This design was run with a modified .lib file in place of the original IHP SG13G2 PDK's. Gate delays, capacitances and power were changed (see the excerpt below), so these are not the results of the original IHP SG13G2. The PDK's .lef, .gds and wire RC files are unchanged.

`config.mk`:
```
export PLATFORM = ihp-sg13g2
export DESIGN_NAME = multicycle_control_flat
export DESIGN_NICKNAME = d
export VERILOG_FILES = /design/src/rtl/risc_ctrl_pkg.sv /design/src/rtl/multicycle_control_if.sv /design/src/rtl/multicycle_control.sv /design/src/flat_wrapper.sv
export SDC_FILE = /design/constraint.sdc
export NUM_CORES = 1
export LEC_CHECK = 0
export ABC_AREA = 1
export BUFFER_PORTS_ARGS = -buffer_cell sg13g2_buf_2
export CORE_AREA = 20 20 83 86
export DETAILED_ROUTE_END_ITERATION = 7
export DIE_AREA = 0 0 103 106
export GPL_TIMING_DRIVEN = 0
export LIB_FILES = /design/modified/sg13g2_stdcell_typ_1p20V_25C.lib
export PLACE_DENSITY_LB_ADDON = 0.12
export SETUP_SLACK_MARGIN = 0.5
export SYNTH_ARGS = -nofsm -noshare
export SYNTH_HDL_FRONTEND = slang
export SYNTH_SLANG_ARGS = --single-unit
```
`constraint.sdc`:
```
create_clock -name clk -period 2.3 [get_ports clk]
set_clock_uncertainty 0.2 [all_clocks]
set_input_delay 0.46 -clock clk [delete_from_list [all_inputs] [get_ports clk]]
set_output_delay 0.46 -clock clk [all_outputs]
set_load 0.05 [all_outputs]
```
`src/rtl/risc_ctrl_pkg.sv`:
```
// Shared definitions for the multicycle RISC control path: opcodes, ALU/mux
// encodings and the main control FSM state enum.
// Optional feature macro: ILLEGAL_TRAP_EN (adds the TRAP state).
package risc_ctrl_pkg;

    // Opcode field, instruction bits [15:12]
    localparam logic [3:0] OP_LD  = 4'b0000;
    localparam logic [3:0] OP_ST  = 4'b0001;
    localparam logic [3:0] OP_ADD = 4'b0010;
    localparam logic [3:0] OP_SLT = 4'b1001;
    localparam logic [3:0] OP_BEQ = 4'b1011;
    localparam logic [3:0] OP_BNE = 4'b1100;
    localparam logic [3:0] OP_JMP = 4'b1101;

    // ALU operation class handed to the ALU control decoder
    localparam logic [1:0] ALUOP_FUNC = 2'b00;
    localparam logic [1:0] ALUOP_SUB  = 2'b01;
    localparam logic [1:0] ALUOP_ADD  = 2'b10;

    // ALU B operand select
    localparam logic [1:0] SRCB_REG    = 2'b00;
    localparam logic [1:0] SRCB_TWO    = 2'b01;
    localparam logic [1:0] SRCB_IMM    = 2'b10;
    localparam logic [1:0] SRCB_IMM_SH = 2'b11;

    // PC source select
    localparam logic [1:0] PCSRC_ALU    = 2'b00;
    localparam logic [1:0] PCSRC_ALUOUT = 2'b01;
    localparam logic [1:0] PCSRC_JUMP   = 2'b10;

    typedef enum logic [3:0] {
        S_FETCH    = 4'd0,
        S_DECODE   = 4'd1,
        S_MEM_ADDR = 4'd2,
        S_MEM_RD   = 4'd3,
        S_MEM_WB   = 4'd4,
        S_MEM_WR   = 4'd5,
        S_EXEC_R   = 4'd6,
        S_R_WB     = 4'd7,
        S_BRANCH   = 4'd8,
`ifdef ILLEGAL_TRAP_EN
        S_JUMP     = 4'd9,
        S_TRAP     = 4'd10
`else
        S_JUMP     = 4'd9
`endif
    } state_t;

    // R-type opcodes occupy the contiguous range ADD..SLT
    function automatic logic is_rtype(input logic [3:0] op);
        return (op >= OP_ADD) && (op <= OP_SLT);
    endfunction

endpackage

```
`src/rtl/multicycle_control_if.sv`:
```
// Control bundle between the main control FSM (master) and the datapath /
// memory (slave). Optional feature macro: ILLEGAL_TRAP_EN (adds illegal_op).
interface multicycle_control_if;
    logic [3:0] opcode;
    logic       mem_ready;
    logic       ir_write;
    logic       pc_write;
    logic       pc_write_cond;
    logic       pc_write_cond_ne;
    logic       mem_read;
    logic       mem_write;
    logic       iord;
    logic       reg_write;
    logic       reg_dst;
    logic       mem_to_reg;
    logic       alu_src_a;
    logic [1:0] alu_src_b;
    logic [1:0] alu_op;
    logic [1:0] pc_src;
    logic       instr_done;
`ifdef ILLEGAL_TRAP_EN
    logic       illegal_op;
`endif

    modport master (
        input  opcode, mem_ready,
        output ir_write, pc_write, pc_write_cond, pc_write_cond_ne,
               mem_read, mem_write, iord, reg_write, reg_dst, mem_to_reg,
               alu_src_a, alu_src_b, alu_op, pc_src,
`ifdef ILLEGAL_TRAP_EN
               illegal_op,
`endif
               instr_done
    );

    modport slave (
        output opcode, mem_ready,
        input  ir_write, pc_write, pc_write_cond, pc_write_cond_ne,
               mem_read, mem_write, iord, reg_write, reg_dst, mem_to_reg,
               alu_src_a, alu_src_b, alu_op, pc_src,
`ifdef ILLEGAL_TRAP_EN
               illegal_op,
`endif
               instr_done
    );
endinterface

```
`src/rtl/multicycle_control.sv`:
```
// Multi-cycle main control FSM for the 16-bit RISC core: sequences
// fetch/decode/execute/memory/write-back and drives datapath controls.
// Optional feature macro: ILLEGAL_TRAP_EN (undefined opcodes trap).
module multicycle_control
    import risc_ctrl_pkg::*;
(
    input  logic                  clk,
    input  logic                  reset,
    multicycle_control_if.master  bus
);

    state_t state_q, state_d;
    // Branch flavour captured in DECODE so BRANCH ignores later opcode changes
    logic   bne_q, bne_d;

    // State register with synchronous reset into FETCH
    always_ff @(posedge clk) begin
        if (reset) begin
            state_q <= S_FETCH;
            bne_q   <= 1'b0;
        end else begin
            state_q <= state_d;
            bne_q   <= bne_d;
        end
    end

    // Next-state and per-state control outputs
    always_comb begin
        state_d              = state_q;
        bne_d                = bne_q;
        bus.ir_write         = 1'b0;
        bus.pc_write         = 1'b0;
        bus.pc_write_cond    = 1'b0;
        bus.pc_write_cond_ne = 1'b0;
        bus.mem_read         = 1'b0;
        bus.mem_write        = 1'b0;
        bus.iord             = 1'b0;
        bus.reg_write        = 1'b0;
        bus.reg_dst          = 1'b0;
        bus.mem_to_reg       = 1'b0;
        bus.alu_src_a        = 1'b0;
        bus.alu_src_b        = SRCB_REG;
        bus.alu_op           = ALUOP_FUNC;
        bus.pc_src           = PCSRC_ALU;
        bus.instr_done       = 1'b0;
`ifdef ILLEGAL_TRAP_EN
        bus.illegal_op       = 1'b0;
`endif
        case (state_q)
            S_FETCH: begin
                bus.mem_read  = 1'b1;
                bus.alu_src_b = SRCB_TWO;
                bus.alu_op    = ALUOP_ADD;
                bus.ir_write  = bus.mem_ready;
                bus.pc_write  = bus.mem_ready;
                if (bus.mem_ready) state_d = S_DECODE;
            end
            S_DECODE: begin
                // Precompute the branch target into ALUOut
                bus.alu_src_b = SRCB_IMM_SH;
                bus.alu_op    = ALUOP_ADD;
                bne_d         = (bus.opcode == OP_BNE);
                if (bus.opcode == OP_LD || bus.opcode == OP_ST) begin
                    state_d = S_MEM_ADDR;
                end else if (is_rtype(bus.opcode)) begin
                    state_d = S_EXEC_R;
                end else if (bus.opcode == OP_BEQ || bus.opcode == OP_BNE) begin
                    state_d = S_BRANCH;
                end else if (bus.opcode == OP_JMP) begin
                    state_d = S_JUMP;
                end else begin
`ifdef ILLEGAL_TRAP_EN
                    state_d = S_TRAP;
`else
                    // Undefined opcode retires as a two-cycle NOP
                    bus.instr_done = 1'b1;
                    state_d        = S_FETCH;
`endif
                end
            end
            S_MEM_ADDR: begin
                bus.alu_src_a = 1'b1;
                bus.alu_src_b = SRCB_IMM;
                bus.alu_op    = ALUOP_ADD;
                state_d       = (bus.opcode == OP_ST) ? S_MEM_WR : S_MEM_RD;
            end
            S_MEM_RD: begin
                bus.mem_read = 1'b1;
                bus.iord     = 1'b1;
                if (bus.mem_ready) state_d = S_MEM_WB;
            end
            S_MEM_WB: begin
                bus.reg_write  = 1'b1;
                bus.mem_to_reg = 1'b1;
                bus.instr_done = 1'b1;
                state_d        = S_FETCH;
            end
            S_MEM_WR: begin
                bus.mem_write  = 1'b1;
                bus.iord       = 1'b1;
                bus.instr_done = bus.mem_ready;
                if (bus.mem_ready) state_d = S_FETCH;
            end
            S_EXEC_R: begin
                bus.alu_src_a = 1'b1;
                bus.alu_src_b = SRCB_REG;
                bus.alu_op    = ALUOP_FUNC;
                state_d       = S_R_WB;
            end
            S_R_WB: begin
                bus.reg_write  = 1'b1;
                bus.reg_dst    = 1'b1;
                bus.instr_done = 1'b1;
                state_d        = S_FETCH;
            end
            S_BRANCH: begin
                bus.alu_src_a        = 1'b1;
                bus.alu_src_b        = SRCB_REG;
                bus.alu_op           = ALUOP_SUB;
                bus.pc_src           = PCSRC_ALUOUT;
                bus.instr_done       = 1'b1;
                bus.pc_write_cond    = ~bne_q;
                bus.pc_write_cond_ne = bne_q;
                state_d              = S_FETCH;
            end
            S_JUMP: begin
                bus.pc_write   = 1'b1;
                bus.pc_src     = PCSRC_JUMP;
                bus.instr_done = 1'b1;
                state_d        = S_FETCH;
            end
`ifdef ILLEGAL_TRAP_EN
            S_TRAP: begin
                // Parked until reset with every datapath control deasserted
                bus.illegal_op = 1'b1;
                state_d        = S_TRAP;
            end
`endif
            default: state_d = S_FETCH;
        endcase
    end

endmodule

```
`src/flat_wrapper.sv`:
```
// flat-port wrapper written by rule: the top's interface ports become plain ports
module multicycle_control_flat import risc_ctrl_pkg::*;
  (clk, reset, bus_opcode, bus_mem_ready, bus_ir_write, bus_pc_write, bus_pc_write_cond, bus_pc_write_cond_ne, bus_mem_read, bus_mem_write, bus_iord, bus_reg_write, bus_reg_dst, bus_mem_to_reg, bus_alu_src_a, bus_alu_src_b, bus_alu_op, bus_pc_src, bus_instr_done);
  multicycle_control_if bus_i ();
  input  logic clk;
  input  logic reset;
  input wire logic [$bits(bus_i.opcode)-1:0] bus_opcode;
  input wire logic [$bits(bus_i.mem_ready)-1:0] bus_mem_ready;
  output wire logic [$bits(bus_i.ir_write)-1:0] bus_ir_write;
  output wire logic [$bits(bus_i.pc_write)-1:0] bus_pc_write;
  output wire logic [$bits(bus_i.pc_write_cond)-1:0] bus_pc_write_cond;
  output wire logic [$bits(bus_i.pc_write_cond_ne)-1:0] bus_pc_write_cond_ne;
  output wire logic [$bits(bus_i.mem_read)-1:0] bus_mem_read;
  output wire logic [$bits(bus_i.mem_write)-1:0] bus_mem_write;
  output wire logic [$bits(bus_i.iord)-1:0] bus_iord;
  output wire logic [$bits(bus_i.reg_write)-1:0] bus_reg_write;
  output wire logic [$bits(bus_i.reg_dst)-1:0] bus_reg_dst;
  output wire logic [$bits(bus_i.mem_to_reg)-1:0] bus_mem_to_reg;
  output wire logic [$bits(bus_i.alu_src_a)-1:0] bus_alu_src_a;
  output wire logic [$bits(bus_i.alu_src_b)-1:0] bus_alu_src_b;
  output wire logic [$bits(bus_i.alu_op)-1:0] bus_alu_op;
  output wire logic [$bits(bus_i.pc_src)-1:0] bus_pc_src;
  output wire logic [$bits(bus_i.instr_done)-1:0] bus_instr_done;
  assign bus_i.opcode = bus_opcode;
  assign bus_i.mem_ready = bus_mem_ready;
  assign bus_ir_write = bus_i.ir_write;
  assign bus_pc_write = bus_i.pc_write;
  assign bus_pc_write_cond = bus_i.pc_write_cond;
  assign bus_pc_write_cond_ne = bus_i.pc_write_cond_ne;
  assign bus_mem_read = bus_i.mem_read;
  assign bus_mem_write = bus_i.mem_write;
  assign bus_iord = bus_i.iord;
  assign bus_reg_write = bus_i.reg_write;
  assign bus_reg_dst = bus_i.reg_dst;
  assign bus_mem_to_reg = bus_i.mem_to_reg;
  assign bus_alu_src_a = bus_i.alu_src_a;
  assign bus_alu_src_b = bus_i.alu_src_b;
  assign bus_alu_op = bus_i.alu_op;
  assign bus_pc_src = bus_i.pc_src;
  assign bus_instr_done = bus_i.instr_done;
  multicycle_control u_core (.clk(clk), .reset(reset), .bus(bus_i));
endmodule
```
`ihp-sg13g2_excerpts/config.mk`:
```
# Excerpt of ihp-sg13g2/config.mk
# The design's config.mk overrides what is set with ?=.
export DONT_USE_CELLS += \
sg13g2_lgcp_1 \
sg13g2_sighold \
sg13g2_slgcp_1 \
sg13g2_dfrbp_2
export MIN_ROUTING_LAYER    ?= Metal2
export MAX_ROUTING_LAYER    ?= Metal5
```
`ihp-sg13g2_excerpts/tech.lef`:
```
# Excerpt of ihp-sg13g2/lef/sg13g2_tech.lef
LAYER Metal1
  TYPE ROUTING ;
  DIRECTION HORIZONTAL ;
  PITCH 0.42 ;
  WIDTH 0.16 ;
END Metal1
LAYER Metal2
  TYPE ROUTING ;
  DIRECTION VERTICAL ;
  PITCH 0.48 ;
  WIDTH 0.20 ;
END Metal2
LAYER Metal3
  TYPE ROUTING ;
  DIRECTION HORIZONTAL ;
  PITCH 0.42 ;
  WIDTH 0.20 ;
END Metal3
LAYER Metal4
  TYPE ROUTING ;
  DIRECTION VERTICAL ;
  PITCH 0.48 ;
  WIDTH 0.20 ;
END Metal4
LAYER Metal5
  TYPE ROUTING ;
  DIRECTION HORIZONTAL ;
  PITCH 0.42 ;
  WIDTH 0.20 ;
END Metal5
# Excerpt of ihp-sg13g2/lef/sg13g2_stdcell.lef
SITE CoreSite
  CLASS CORE ;
  SIZE 0.48 BY 3.78 ;
END CoreSite
```
`ihp-sg13g2_excerpts/setRC.tcl`:
```
# Excerpt of ihp-sg13g2/setRC.tcl
# kohm/um and pF/um, for estimates until the routed wires are extracted.
set_layer_rc -layer Metal2 -resistance 2.53519E-03 -capacitance 1.69121E-04
set_layer_rc -layer Metal3 -resistance 1.54329E-03 -capacitance 1.82832E-04
set_layer_rc -layer Metal4 -resistance 6.31424E-04 -capacitance 1.66454E-04
set_layer_rc -layer Metal5 -resistance 6.84051E-04 -capacitance 8.57431E-05
set_wire_rc -signal -resistance 2.07259E-03 -capacitance 1.73072E-04
set_wire_rc -clock -resistance 2.48603E-03 -capacitance 1.44812E-04
```
`ihp-sg13g2_excerpts/modified/cells.lib`:
```
/* Modified .lib (not the original IHP SG13G2 values) */
/* An excerpt, not the whole library; the values are the modified ones that the flow read. Cells:
   for some kinds of gate, the type with the most instances after synthesis. Some cells of the worst
   setup path after layout are included. Delay tables are given for some arcs of that path, cut to
   the rows and columns near its slews and loads. The other tables are samples, cut to their first
   index points. Everything else is left out. */
/* /design/modified/sg13g2_stdcell_typ_1p20V_25C.lib (modified) */
library (sg13g2_stdcell_typ_1p20V_25C) {
  delay_model : table_lookup;
  capacitive_load_unit (1,pf);
  leakage_power_unit : "1pW";
  time_unit : "1ns";
  voltage_unit : "1V";
  nom_voltage : 1.2;
  power_lut_template (POWER_7x7ds1) {
    variable_1 : input_transition_time;
    variable_2 : total_output_net_capacitance;
  }
  lu_table_template (TIMING_DELAY_7x7ds1) {
    variable_1 : input_net_transition;
    variable_2 : total_output_net_capacitance;
  }
  power_lut_template (passive_POWER_7x1ds1) {
    variable_1 : input_transition_time;
  }
  cell (sg13g2_a21oi_1) {
    area : 9.072;
    cell_leakage_power : 109.898;
    pin (Y) {
      direction : "output";
      function : "!((A1*A2)+B1)";
      max_capacitance : 0.3;
      timing () {
        related_pin : "A1";
        timing_sense : negative_unate;
        timing_type : combinational;
        cell_rise (TIMING_DELAY_7x7ds1) {
          index_1 ("0.0186, 0.0966");
          index_2 ("0.001, 0.0234");
          values ( \
            "0.0548849, 0.209083", \
            "0.0849979, 0.24706" \
          );
        }
      }
    }
    pin (A1) {
      direction : "input";
      capacitance : 0.00331531;
    }
    pin (A2) {
      direction : "input";
      capacitance : 0.00335444;
    }
    pin (B1) {
      direction : "input";
      capacitance : 0.00316612;
    }
  }
  cell (sg13g2_buf_1) {
    area : 7.2576;
    cell_leakage_power : 168.785;
    pin (X) {
      direction : "output";
      function : "A";
      max_capacitance : 0.3;
      timing () {
        related_pin : "A";
        timing_sense : positive_unate;
        timing_type : combinational;
        cell_rise (TIMING_DELAY_7x7ds1) {
          index_1 ("0.0186, 0.0966");
          index_2 ("0.001, 0.0234");
          values ( \
            "0.0984078, 0.228324", \
            "0.164289, 0.295471" \
          );
        }
      }
    }
    pin (A) {
      direction : "input";
      capacitance : 0.0024671;
    }
  }
  cell (sg13g2_dfrbpq_1) {
    area : 48.9888;
    cell_leakage_power : 469.675;
    pin (Q) {
      direction : "output";
      function : "IQ";
      max_capacitance : 0.3;
    }
    pin (CLK) {
      direction : "input";
      capacitance : 0.00307434;
      internal_power () {
        rise_power (passive_POWER_7x1ds1) {
          index_1 ("0.0186, 0.0966");
          values ( \
            "0.0101631, 0.00980766" \
          );
        }
      }
    }
    pin (D) {
      direction : "input";
      capacitance : 0.00157578;
    }
    pin (RESET_B) {
      direction : "input";
      capacitance : 0.00564619;
    }
    ff (IQ,IQN) {
      clear : "RESET_B'";
      clocked_on : "CLK";
      next_state : "D";
    }
  }
  cell (sg13g2_dfrbpq_2) {
    area : 50.8032;
    pin (Q) {
      direction : "output";
      function : "IQ";
      max_capacitance : 0.6;
      timing () {
        related_pin : "CLK";
        timing_sense : non_unate;
        timing_type : rising_edge;
        cell_rise (TIMING_DELAY_7x7ds1) {
          index_1 ("0.0186, 0.0966");
          index_2 ("0.001, 0.0468, 0.078");
          values ( \
            "0.309836, 0.442603, 0.523187", \
            "0.379302, 0.512052, 0.592575" \
          );
        }
      }
    }
    pin (CLK) {
      direction : "input";
      capacitance : 0.00308476;
    }
    pin (D) {
      direction : "input";
      capacitance : 0.00157984;
    }
    pin (RESET_B) {
      direction : "input";
      capacitance : 0.0056951;
    }
    ff (IQ,IQN) {
      clear : "RESET_B'";
      clocked_on : "CLK";
      next_state : "D";
    }
  }
  cell (sg13g2_inv_1) {
    area : 5.4432;
    cell_leakage_power : 61.1131;
    pin (Y) {
      direction : "output";
      function : "!(A)";
      max_capacitance : 0.3;
      internal_power () {
        related_pin : "A";
        rise_power (POWER_7x7ds1) {
          index_1 ("0.0186, 0.0966, 0.174");
          index_2 ("0.001, 0.0234, 0.039");
          values ( \
            "0.00144245, 0.0018549, 0.00184923", \
            "0.00144202, 0.00162531, 0.00169813", \
            "0.00161633, 0.00157239, 0.00161639" \
          );
        }
      }
    }
    pin (A) {
      direction : "input";
      capacitance : 0.00266673;
    }
  }
  cell (sg13g2_inv_4) {
    area : 10.8864;
    pin (Y) {
      direction : "output";
      function : "!(A)";
      max_capacitance : 1.2;
      timing () {
        related_pin : "A";
        timing_sense : negative_unate;
        timing_type : combinational;
        cell_fall (TIMING_DELAY_7x7ds1) {
          index_1 ("0.0966, 0.174, 0.3294");
          index_2 ("0.001, 0.0936");
          values ( \
            "0.0370971, 0.136505", \
            "0.0463233, 0.175887", \
            "0.0578316, 0.234848" \
          );
        }
      }
    }
    pin (A) {
      direction : "input";
      capacitance : 0.0104356;
    }
  }
  cell (sg13g2_nand2_1) {
    area : 7.2576;
    cell_leakage_power : 116.994;
    pin (Y) {
      direction : "output";
      function : "!(A*B)";
      max_capacitance : 0.3;
      internal_power () {
        related_pin : "B";
        rise_power (POWER_7x7ds1) {
          index_1 ("0.0186, 0.0966, 0.174");
          index_2 ("0.001, 0.0234");
          values ( \
            "0.00180306, 0.00193944", \
            "0.00166205, 0.00181361", \
            "0.00176959, 0.00175661" \
          );
        }
      }
    }
    pin (A) {
      direction : "input";
      capacitance : 0.00386715;
    }
    pin (B) {
      direction : "input";
      capacitance : 0.00399068;
    }
  }
  cell (sg13g2_nand3_1) {
    area : 9.072;
    pin (Y) {
      direction : "output";
      function : "!(A*B*C)";
      max_capacitance : 0.3;
      timing () {
        related_pin : "A";
        timing_sense : negative_unate;
        timing_type : combinational;
        cell_rise (TIMING_DELAY_7x7ds1) {
          index_1 ("0.0186, 0.0966");
          index_2 ("0.001, 0.0234");
          values ( \
            "0.0297176, 0.103689", \
            "0.0571813, 0.153547" \
          );
        }
      }
    }
    pin (A) {
      direction : "input";
      capacitance : 0.00385889;
    }
    pin (B) {
      direction : "input";
      capacitance : 0.00403272;
    }
    pin (C) {
      direction : "input";
      capacitance : 0.00399209;
    }
  }
  cell (sg13g2_nand4_1) {
    area : 10.8864;
    pin (Y) {
      direction : "output";
      function : "!(A*B*C*D)";
      max_capacitance : 0.3;
      timing () {
        related_pin : "B";
        timing_sense : negative_unate;
        timing_type : combinational;
        cell_fall (TIMING_DELAY_7x7ds1) {
          index_1 ("0.0966, 0.174");
          index_2 ("0.001, 0.0234");
          values ( \
            "0.112641, 0.326221", \
            "0.134022, 0.36145" \
          );
        }
      }
    }
    pin (A) {
      direction : "input";
      capacitance : 0.00384718;
    }
    pin (B) {
      direction : "input";
      capacitance : 0.00403386;
    }
    pin (C) {
      direction : "input";
      capacitance : 0.00405895;
    }
    pin (D) {
      direction : "input";
      capacitance : 0.00401912;
    }
  }
  cell (sg13g2_nor2_1) {
    area : 7.2576;
    cell_leakage_power : 73.8019;
    pin (Y) {
      direction : "output";
      function : "!(A+B)";
      max_capacitance : 0.3;
      timing () {
        related_pin : "A";
        timing_sense : negative_unate;
        timing_type : combinational;
        cell_rise (TIMING_DELAY_7x7ds1) {
          index_1 ("0.0186, 0.0966");
          index_2 ("0.001, 0.0234");
          values ( \
            "0.0536933, 0.221334", \
            "0.0839816, 0.261171" \
          );
        }
      }
    }
    pin (A) {
      direction : "input";
      capacitance : 0.00407451;
    }
    pin (B) {
      direction : "input";
      capacitance : 0.00391154;
    }
  }
  cell (sg13g2_tiehi) {
    area : 7.2576;
    cell_leakage_power : 85.9378;
    pin (L_HI) {
      direction : "output";
      function : "1";
    }
  }
}
```
# results with the modified .lib
## Word-level counts from Yosys, hierarchy flattened

Index checks and enable logic that the tools add are counted.

- Register bits after elaboration: 5
- ROM bits: 0
- RAM bits: 0
- Memories: 0
- Word-level logic and storage cells: 61
- Latch bits: 0

- Add/sub/neg operators: 0
- $lt $le $gt $ge: 2
- Multiplexer cells: 28
- Bitwise gates (word level): 1
- Reductions and logical operators: 12
- Equality and inequality tests: 16
- Multiply operators: 0
- Divide/modulo/power cells: 0
- Shift-type cells: 0

Operators by type and width:

| operator | count |
|---|---|
| $mux W4 | 7 |
| $pmux W4 S6 | 1 |
| $eq A4 B4 Y1 const B | 5 |
| $eq A4 B3 Y1 const B | 4 |
| $mux W1 | 14 |
| $eq A4 B1 Y1 const B | 2 |
| $eq A4 B2 Y1 const B | 2 |
| $logic_not A4 Y1 | 2 |
| $pmux W2 S2 | 2 |
| $ne A2 B2 Y1 const B | 3 |
| $pmux W2 S3 | 1 |
| $reduce_or A2 Y1 | 3 |
| $reduce_or A3 Y1 | 2 |
| $ge A4 B2 Y1 const B | 1 |
| $le A4 B4 Y1 const B | 1 |
| $reduce_or A4 Y1 | 1 |
| $mux W3 | 1 |
| $pmux W1 S3 | 1 |
| $reduce_and A3 Y1 | 1 |
| $logic_or A1 B1 Y1 | 2 |
| $pmux W1 S2 | 1 |
| $logic_and A1 B1 Y1 | 1 |
| $not A1 Y1 | 1 |

## Logic depth before layout (Yosys ltp)

- Depth after elaboration: 6
- Mapped depth: 7

## Worst setup path after synthesis

No wires, ideal clock.

- Path kind: register to output
- Start point: reg u_core.state_q[1]
- End point: out bus_instr_done
- Buffers on the path: 0
- Required time: 1640 ps
- Path slack: -3 ps
- Data arrival time: 1643 ps
- Stages on the path, launching flop included: 6
- Cell sequence: dfrbpq_1 > inv_4 > nand2_2 > a21oi_1 > inv_1 > nand4_1

- Longest elaborated chain between the ends: 3
- Elaborated cells between the ends (all ways): 8

RTL lines:

| what | line | RTL |
|---|---|---|
| from (decl) | multicycle_control.sv:12 | `state_t state_q, state_d;` |
| from (signal assigned) | multicycle_control.sv:22 | `state_q <= state_d;` |
| $eq A4 B3 Y1 or $eq A4 B4 Y1 (tied branches) | multicycle_control.sv:49 | `case (state_q)` |
| $reduce_or A4 Y1 (no source line) | n/a |  |
| $pmux W1 S3 (*) | multicycle_control.sv:49 |  |
| to (decl) | flat_wrapper.sv:23 | `output wire logic [$bits(bus_i.instr_done)-1:0] bus_instr_done;` |

Every way passes the cells marked *; elsewhere a longest branch is shown, timed or not.

## Final worst setup path

Same ends and word-level chain as after synthesis.

## Cells and area after synthesis, for the excerpt's cell types

Instances and area:

| library cell | count | area of all instances (sq um) |
|---|---|---|
| nand2_1 | 16 | 116.1 |
| inv_1 | 14 | 76.2 |
| nor2_1 | 10 | 72.6 |
| nand3_1 | 8 | 72.6 |
| a21oi_1 | 7 | 63.5 |
| dfrbpq_1 | 5 | 244.9 |
| inv_4 | 3 | 32.7 |
| nand4_1 | 1 | 10.9 |
| buf_1 | 1 | 7.3 |
| tiehi | 1 | 7.3 |
| types not in the excerpt (10) | 24 | 250.4 |
| total | 90 | 954.4 |

## Worst setup path after layout, arc by arc

Extracted parasitics: loads include the wires, and delays are computed at the effective capacitance, not at the whole load.

- Path kind: register to output
- Clock arrival at the launching flip-flop: 0.3118 ns

Arcs:

| library cell | pins | edges | wire delay to the input (ns) | input slew (ns) | fanout | load (pF) | arc delay (ns) |
|---|---|---|---|---|---|---|---|
| dfrbpq_2 | CLK to Q | rise to rise | 0.0000 | 0.0767 | 5 | 0.0393 | 0.4723 |
| inv_4 | A to Y | rise to fall | 0.0004 | 0.1660 | 3 | 0.0173 | 0.0675 |
| nand3_1 | A to Y | fall to rise | 0.0001 | 0.0474 | 2 | 0.0076 | 0.0640 |
| buf_1 | A to X | rise to rise | 0.0000 | 0.0721 | 2 | 0.0098 | 0.1950 |
| nand4_1 | B to Y | rise to fall | 0.0001 | 0.0983 | 1 | 0.0118 | 0.2160 |
| buf_8 | A to X | fall to fall | 0.0001 | 0.1887 | 1 | 0.0543 | 0.2930 |

- Data arrival time: 1.6212 ns
- Required time: 1.6400 ns
- Path slack: 0.0188 ns

# results with the modified .lib
==> flow_summary_export.csv <==
group,metric,value,unit
cts,insertion_delay,310,ps
cts,clk_pin_slew_worst_paths,80,ps
synthesis,synth_top_cells_by_count,"sg13g2_nand2_1, sg13g2_inv_1, sg13g2_nor2_1",
die,die-height,106,µm
drt,post-route-drc-count,0,
die,die_area,10900,µm²
grt,grt_total_ovfl,0,
timing,fmax,438,MHz
cells_and_area,total_of_fill_cells_in_the_finished_design,246,
timing,postLayoutSetupSlackWorst,18.8,ps
status,outcome,"finished clean",
cts,tritoncts,"built",
timing,total_of_endpoints_with_negative_setup_slack_in_the_final_report,0,
cells_and_area,layout.nets,141,
cells_and_area,drive_gt1_share,55.6,%
pwr,power.switching_fraction,49.9,%
die,io-pin-count,25,
worst_setup_path,timing.critical_path.slowest_cell_delay,470,ps
timing,rsz0062_at_grt,"yes",
timing,fanout_violations,0,
cts,clock_sink_count,5,
drt,post_drt_wl_per_cell,19.1,µm
synthesis,synth.top_cell.area_share,25.7,%
cells_and_area,area.growth.synth_to_final,83.1,%
die,initial_core_util,25.3,%
drt,drt_pre_antenna_iters,2,
timing,finalCriticalPeriod,2280,ps
drt,detailedRoute.firstIterationViolations,44,
cts,max-clock-path-buffers,2,
die,num_rows,16,
drt,detailroute.wirelength.metal4,6,µm
synthesis,ys.warnings.count,1,
worst_setup_path,arrival,1620,ps
worst_hold_path,min_path_type,"in -> reg",
cts,htree_num_levels,1,
timing,slew-limit-headroom,91.1,%
die,die_x,103,µm
drt,totalWireLength,2.54,mm
pwr,net-switching-power,0.476,mW
drt,metal3_length,1.06,mm
worst_setup_path,timing.critical_path.max_delay_family,"buffers and inverters",
drt,route.vias.total,638,
worst_setup_path,worst-setup-path-type,"reg -> out",
grt,first_global_vias,643,
die,floorplan.tapcells,0,
timing,worstMarginPinSlew,223,ps
drt,route.antenna.remaining_nets,0,
pwr,clock_share_of_power,5.8,%
die,core-area,3770,µm²
drt,vias_per_cell,4.80,
synthesis,postSynthRegisterBits,5,
timing,timing_hold_violations_final,0,
synthesis,synthMostInstantiatedCell,"sg13g2_nand2_1",
synthesis,ys_seq_area_share,25.7,%
pwr,comb_power_share,76.7,%
pwr,peakVddDrop,5.24,mV
synthesis,synth.top_cells.by_area,"sg13g2_dfrbpq_1, sg13g2_nand2_1, sg13g2_inv_1",
drt,wirelength_metal2,1.48,mm
pwr,fin_total_pwr,0.953,mW
cells_and_area,insertedDiodeCount,0,
timing,timing_max_transition_violations_final,0,
worst_setup_path,timing.critical_path.from_type,"register",
grt,grt_util_all_layers,3.48,%
grt,grt_max_degree,7,
synthesis,synth.cell_area,954,µm²
worst_setup_path,critical_path_required,1640,ps
cts,clockRootBuffer,"sg13g2_buf_2",
place,gpl.final_weighted_congestion,0.505,
worst_setup_path,worst_setup_path_end_kind,"primary output",
cts,cts_made_buffers,3,
synthesis,synth_top_cell_by_area,"sg13g2_dfrbpq_1",
worst_setup_path,critPathBufInv,3,
grt,antenna_found_initial,0,
cells_and_area,stdcell_count,133,
pwr,static-leakage-power,208,nW
place,dp_hpwl,2.04,mm
synthesis,postSynthCellCount,90,
pwr,power.share.sequential,17.6,%
worst_setup_path,cp_max_fo,5,
cells_and_area,final_core_util,46.3,%
place,place.detailed.instances,118,
job,drv.max_cap_violation_count,0,
pwr,p_int,0.477,mW
timing,final.period_utilization,99.2,%
worst_setup_path,timing.critical_path.cells,"inv_4, nand3_1, buf_1, nand4_1, buf_8",
place,port_buffers,24,
drt,maxUsedRoutingLayer,"Metal4",
grt,global_route_wire_length_before_repair,4.10,mm
synthesis,post_synth.cell_area_avg,10.6,µm²
timing,finalSetupTns,0,ps
pwr,power_density,545,nW/µm²
worst_setup_path,critical_path.slowest_cell,"sg13g2_dfrbpq_2",
place,dpl_worst_slack,146,ps
synthesis,synth.lib_cells_used.distinct,20,
synthesis,synth_flop_cell,"sg13g2_dfrbpq_1",
## sequential cells by signal, summed over array words and instances (netlist names)
signal	cells
u_core.state_q	4
u_core.bne_q	1
## through the flow
step | cell area (µm²) | hold slack (ps)
after floorplan | 1060 | 329
after global placement | 1280 | 388
after detailed placement | 1280 | 387
after CTS | 1660 | 225
after global routing | 1750 | 218
final | 1750 | 244
## cells in the final DEF, fill, tap and decap left out
| cell type | n |
|---|---|
| sg13g2_nand3_1 | 8 |
| sg13g2_nand4_1 | 1 |
| sg13g2_nand2b_2 | 1 |
| sg13g2_nand2_2 | 9 |
| sg13g2_nand3b_1 | 2 |
| sg13g2_inv_2 | 7 |
| sg13g2_nand2b_1 | 4 |
| sg13g2_a21o_1 | 1 |
| sg13g2_nand2_1 | 12 |
| sg13g2_a21oi_2 | 3 |
| sg13g2_nor2_2 | 8 |
| sg13g2_dfrbpq_1 | 1 |
| sg13g2_dfrbpq_2 | 4 |
| sg13g2_buf_1 | 5 |
| sg13g2_inv_4 | 5 |
| sg13g2_nor2b_2 | 1 |
| sg13g2_a21oi_1 | 6 |
| sg13g2_tiehi | 5 |
| sg13g2_nor3_1 | 1 |
| sg13g2_buf_8 | 18 |
| sg13g2_nor2_1 | 5 |
| sg13g2_buf_2 | 15 |
| sg13g2_nor4_2 | 1 |
| sg13g2_inv_1 | 8 |
| sg13g2_buf_16 | 2 |
## worst reg2reg max path, delay by kind of cell, from the launching register on
kind	cells	stage delay, ps
AOI/OAI and AO/OA	1	110
and+or+nand+nor	4	380
buffers and inverters	2	540
DFF	1	470
## power groups by stage
| stage | registers (mW) | logic (mW) | clock network, mW |
|---|---|---|---|
| CTS | 0.165 | 0.697 | 0.0564 |
| global route | 0.171 | 0.783 | 0.0610 |
| finish | 0.167 | 0.731 | 0.0549 |
| global placement | 0.173 | 0.511 | 0 |
| floorplan | 0.167 | 0.388 | 0 |
| detailed placement | 0.172 | 0.508 | 0 |
## final timing paths
check | start | end | slack [ps] | cells past startpoint
setup reg to reg | u_core.state_q[1]$_SDFFE_PP0P_ | u_core.state_q[0]$_SDFFE_PP0P_ | 340 | 7
hold reg to reg | u_core.bne_q$_SDFFE_PP0P_ | u_core.bne_q$_SDFFE_PP0P_ | 430 | 2
hold / removal | reset | u_core.bne_q$_SDFFE_PP0P_ | 240 | 2
setup / recovery | u_core.state_q[1]$_SDFFE_PP0P_ | bus_instr_done | 20 | 5
## timing repair
item,CTS,global route
resized for setup,42,13
setup buffers,10,1
pin swaps,5,3
hold buffers,0,0
setup endpoints to repair,18,22
## final cells by class
cell class,instances,area [µm²],share of cell area (%)
buffer,1,45.4,2.60
clock buffer,4,36.3,2.08
inverter,20,149,8.52
multi-input combinational,63,622,35.6
sequential,5,252,14.4
tie,5,36.3,2.08
timing repair buffer,35,606,34.7
## logic make-up (layout without fill, tap and decap cells)
group / after synthesis / after routing / share of synthesized area [%]
other: 1 / 5 / 0.760
flip-flops: 5 / 5 / 25.7
AO/OA/AOI/OAI: 10 / 10 / 11.0
AND/OR/NAND/NOR: 53 / 53 / 48.1
buffers and inverters: 21 / 60 / 14.4
## routing by layer
| layer | global-route usage [%] | up-vias |
|---|---|---|
| Metal1 | - | 359 |
| Metal2 | 9.47 | 275 |
| Metal3 | 5.10 | 4 |
| Metal4 | 0 | 0 |
| Metal5 | 0 | - |
Note: power is estimated with default switching activity, not from simulation.
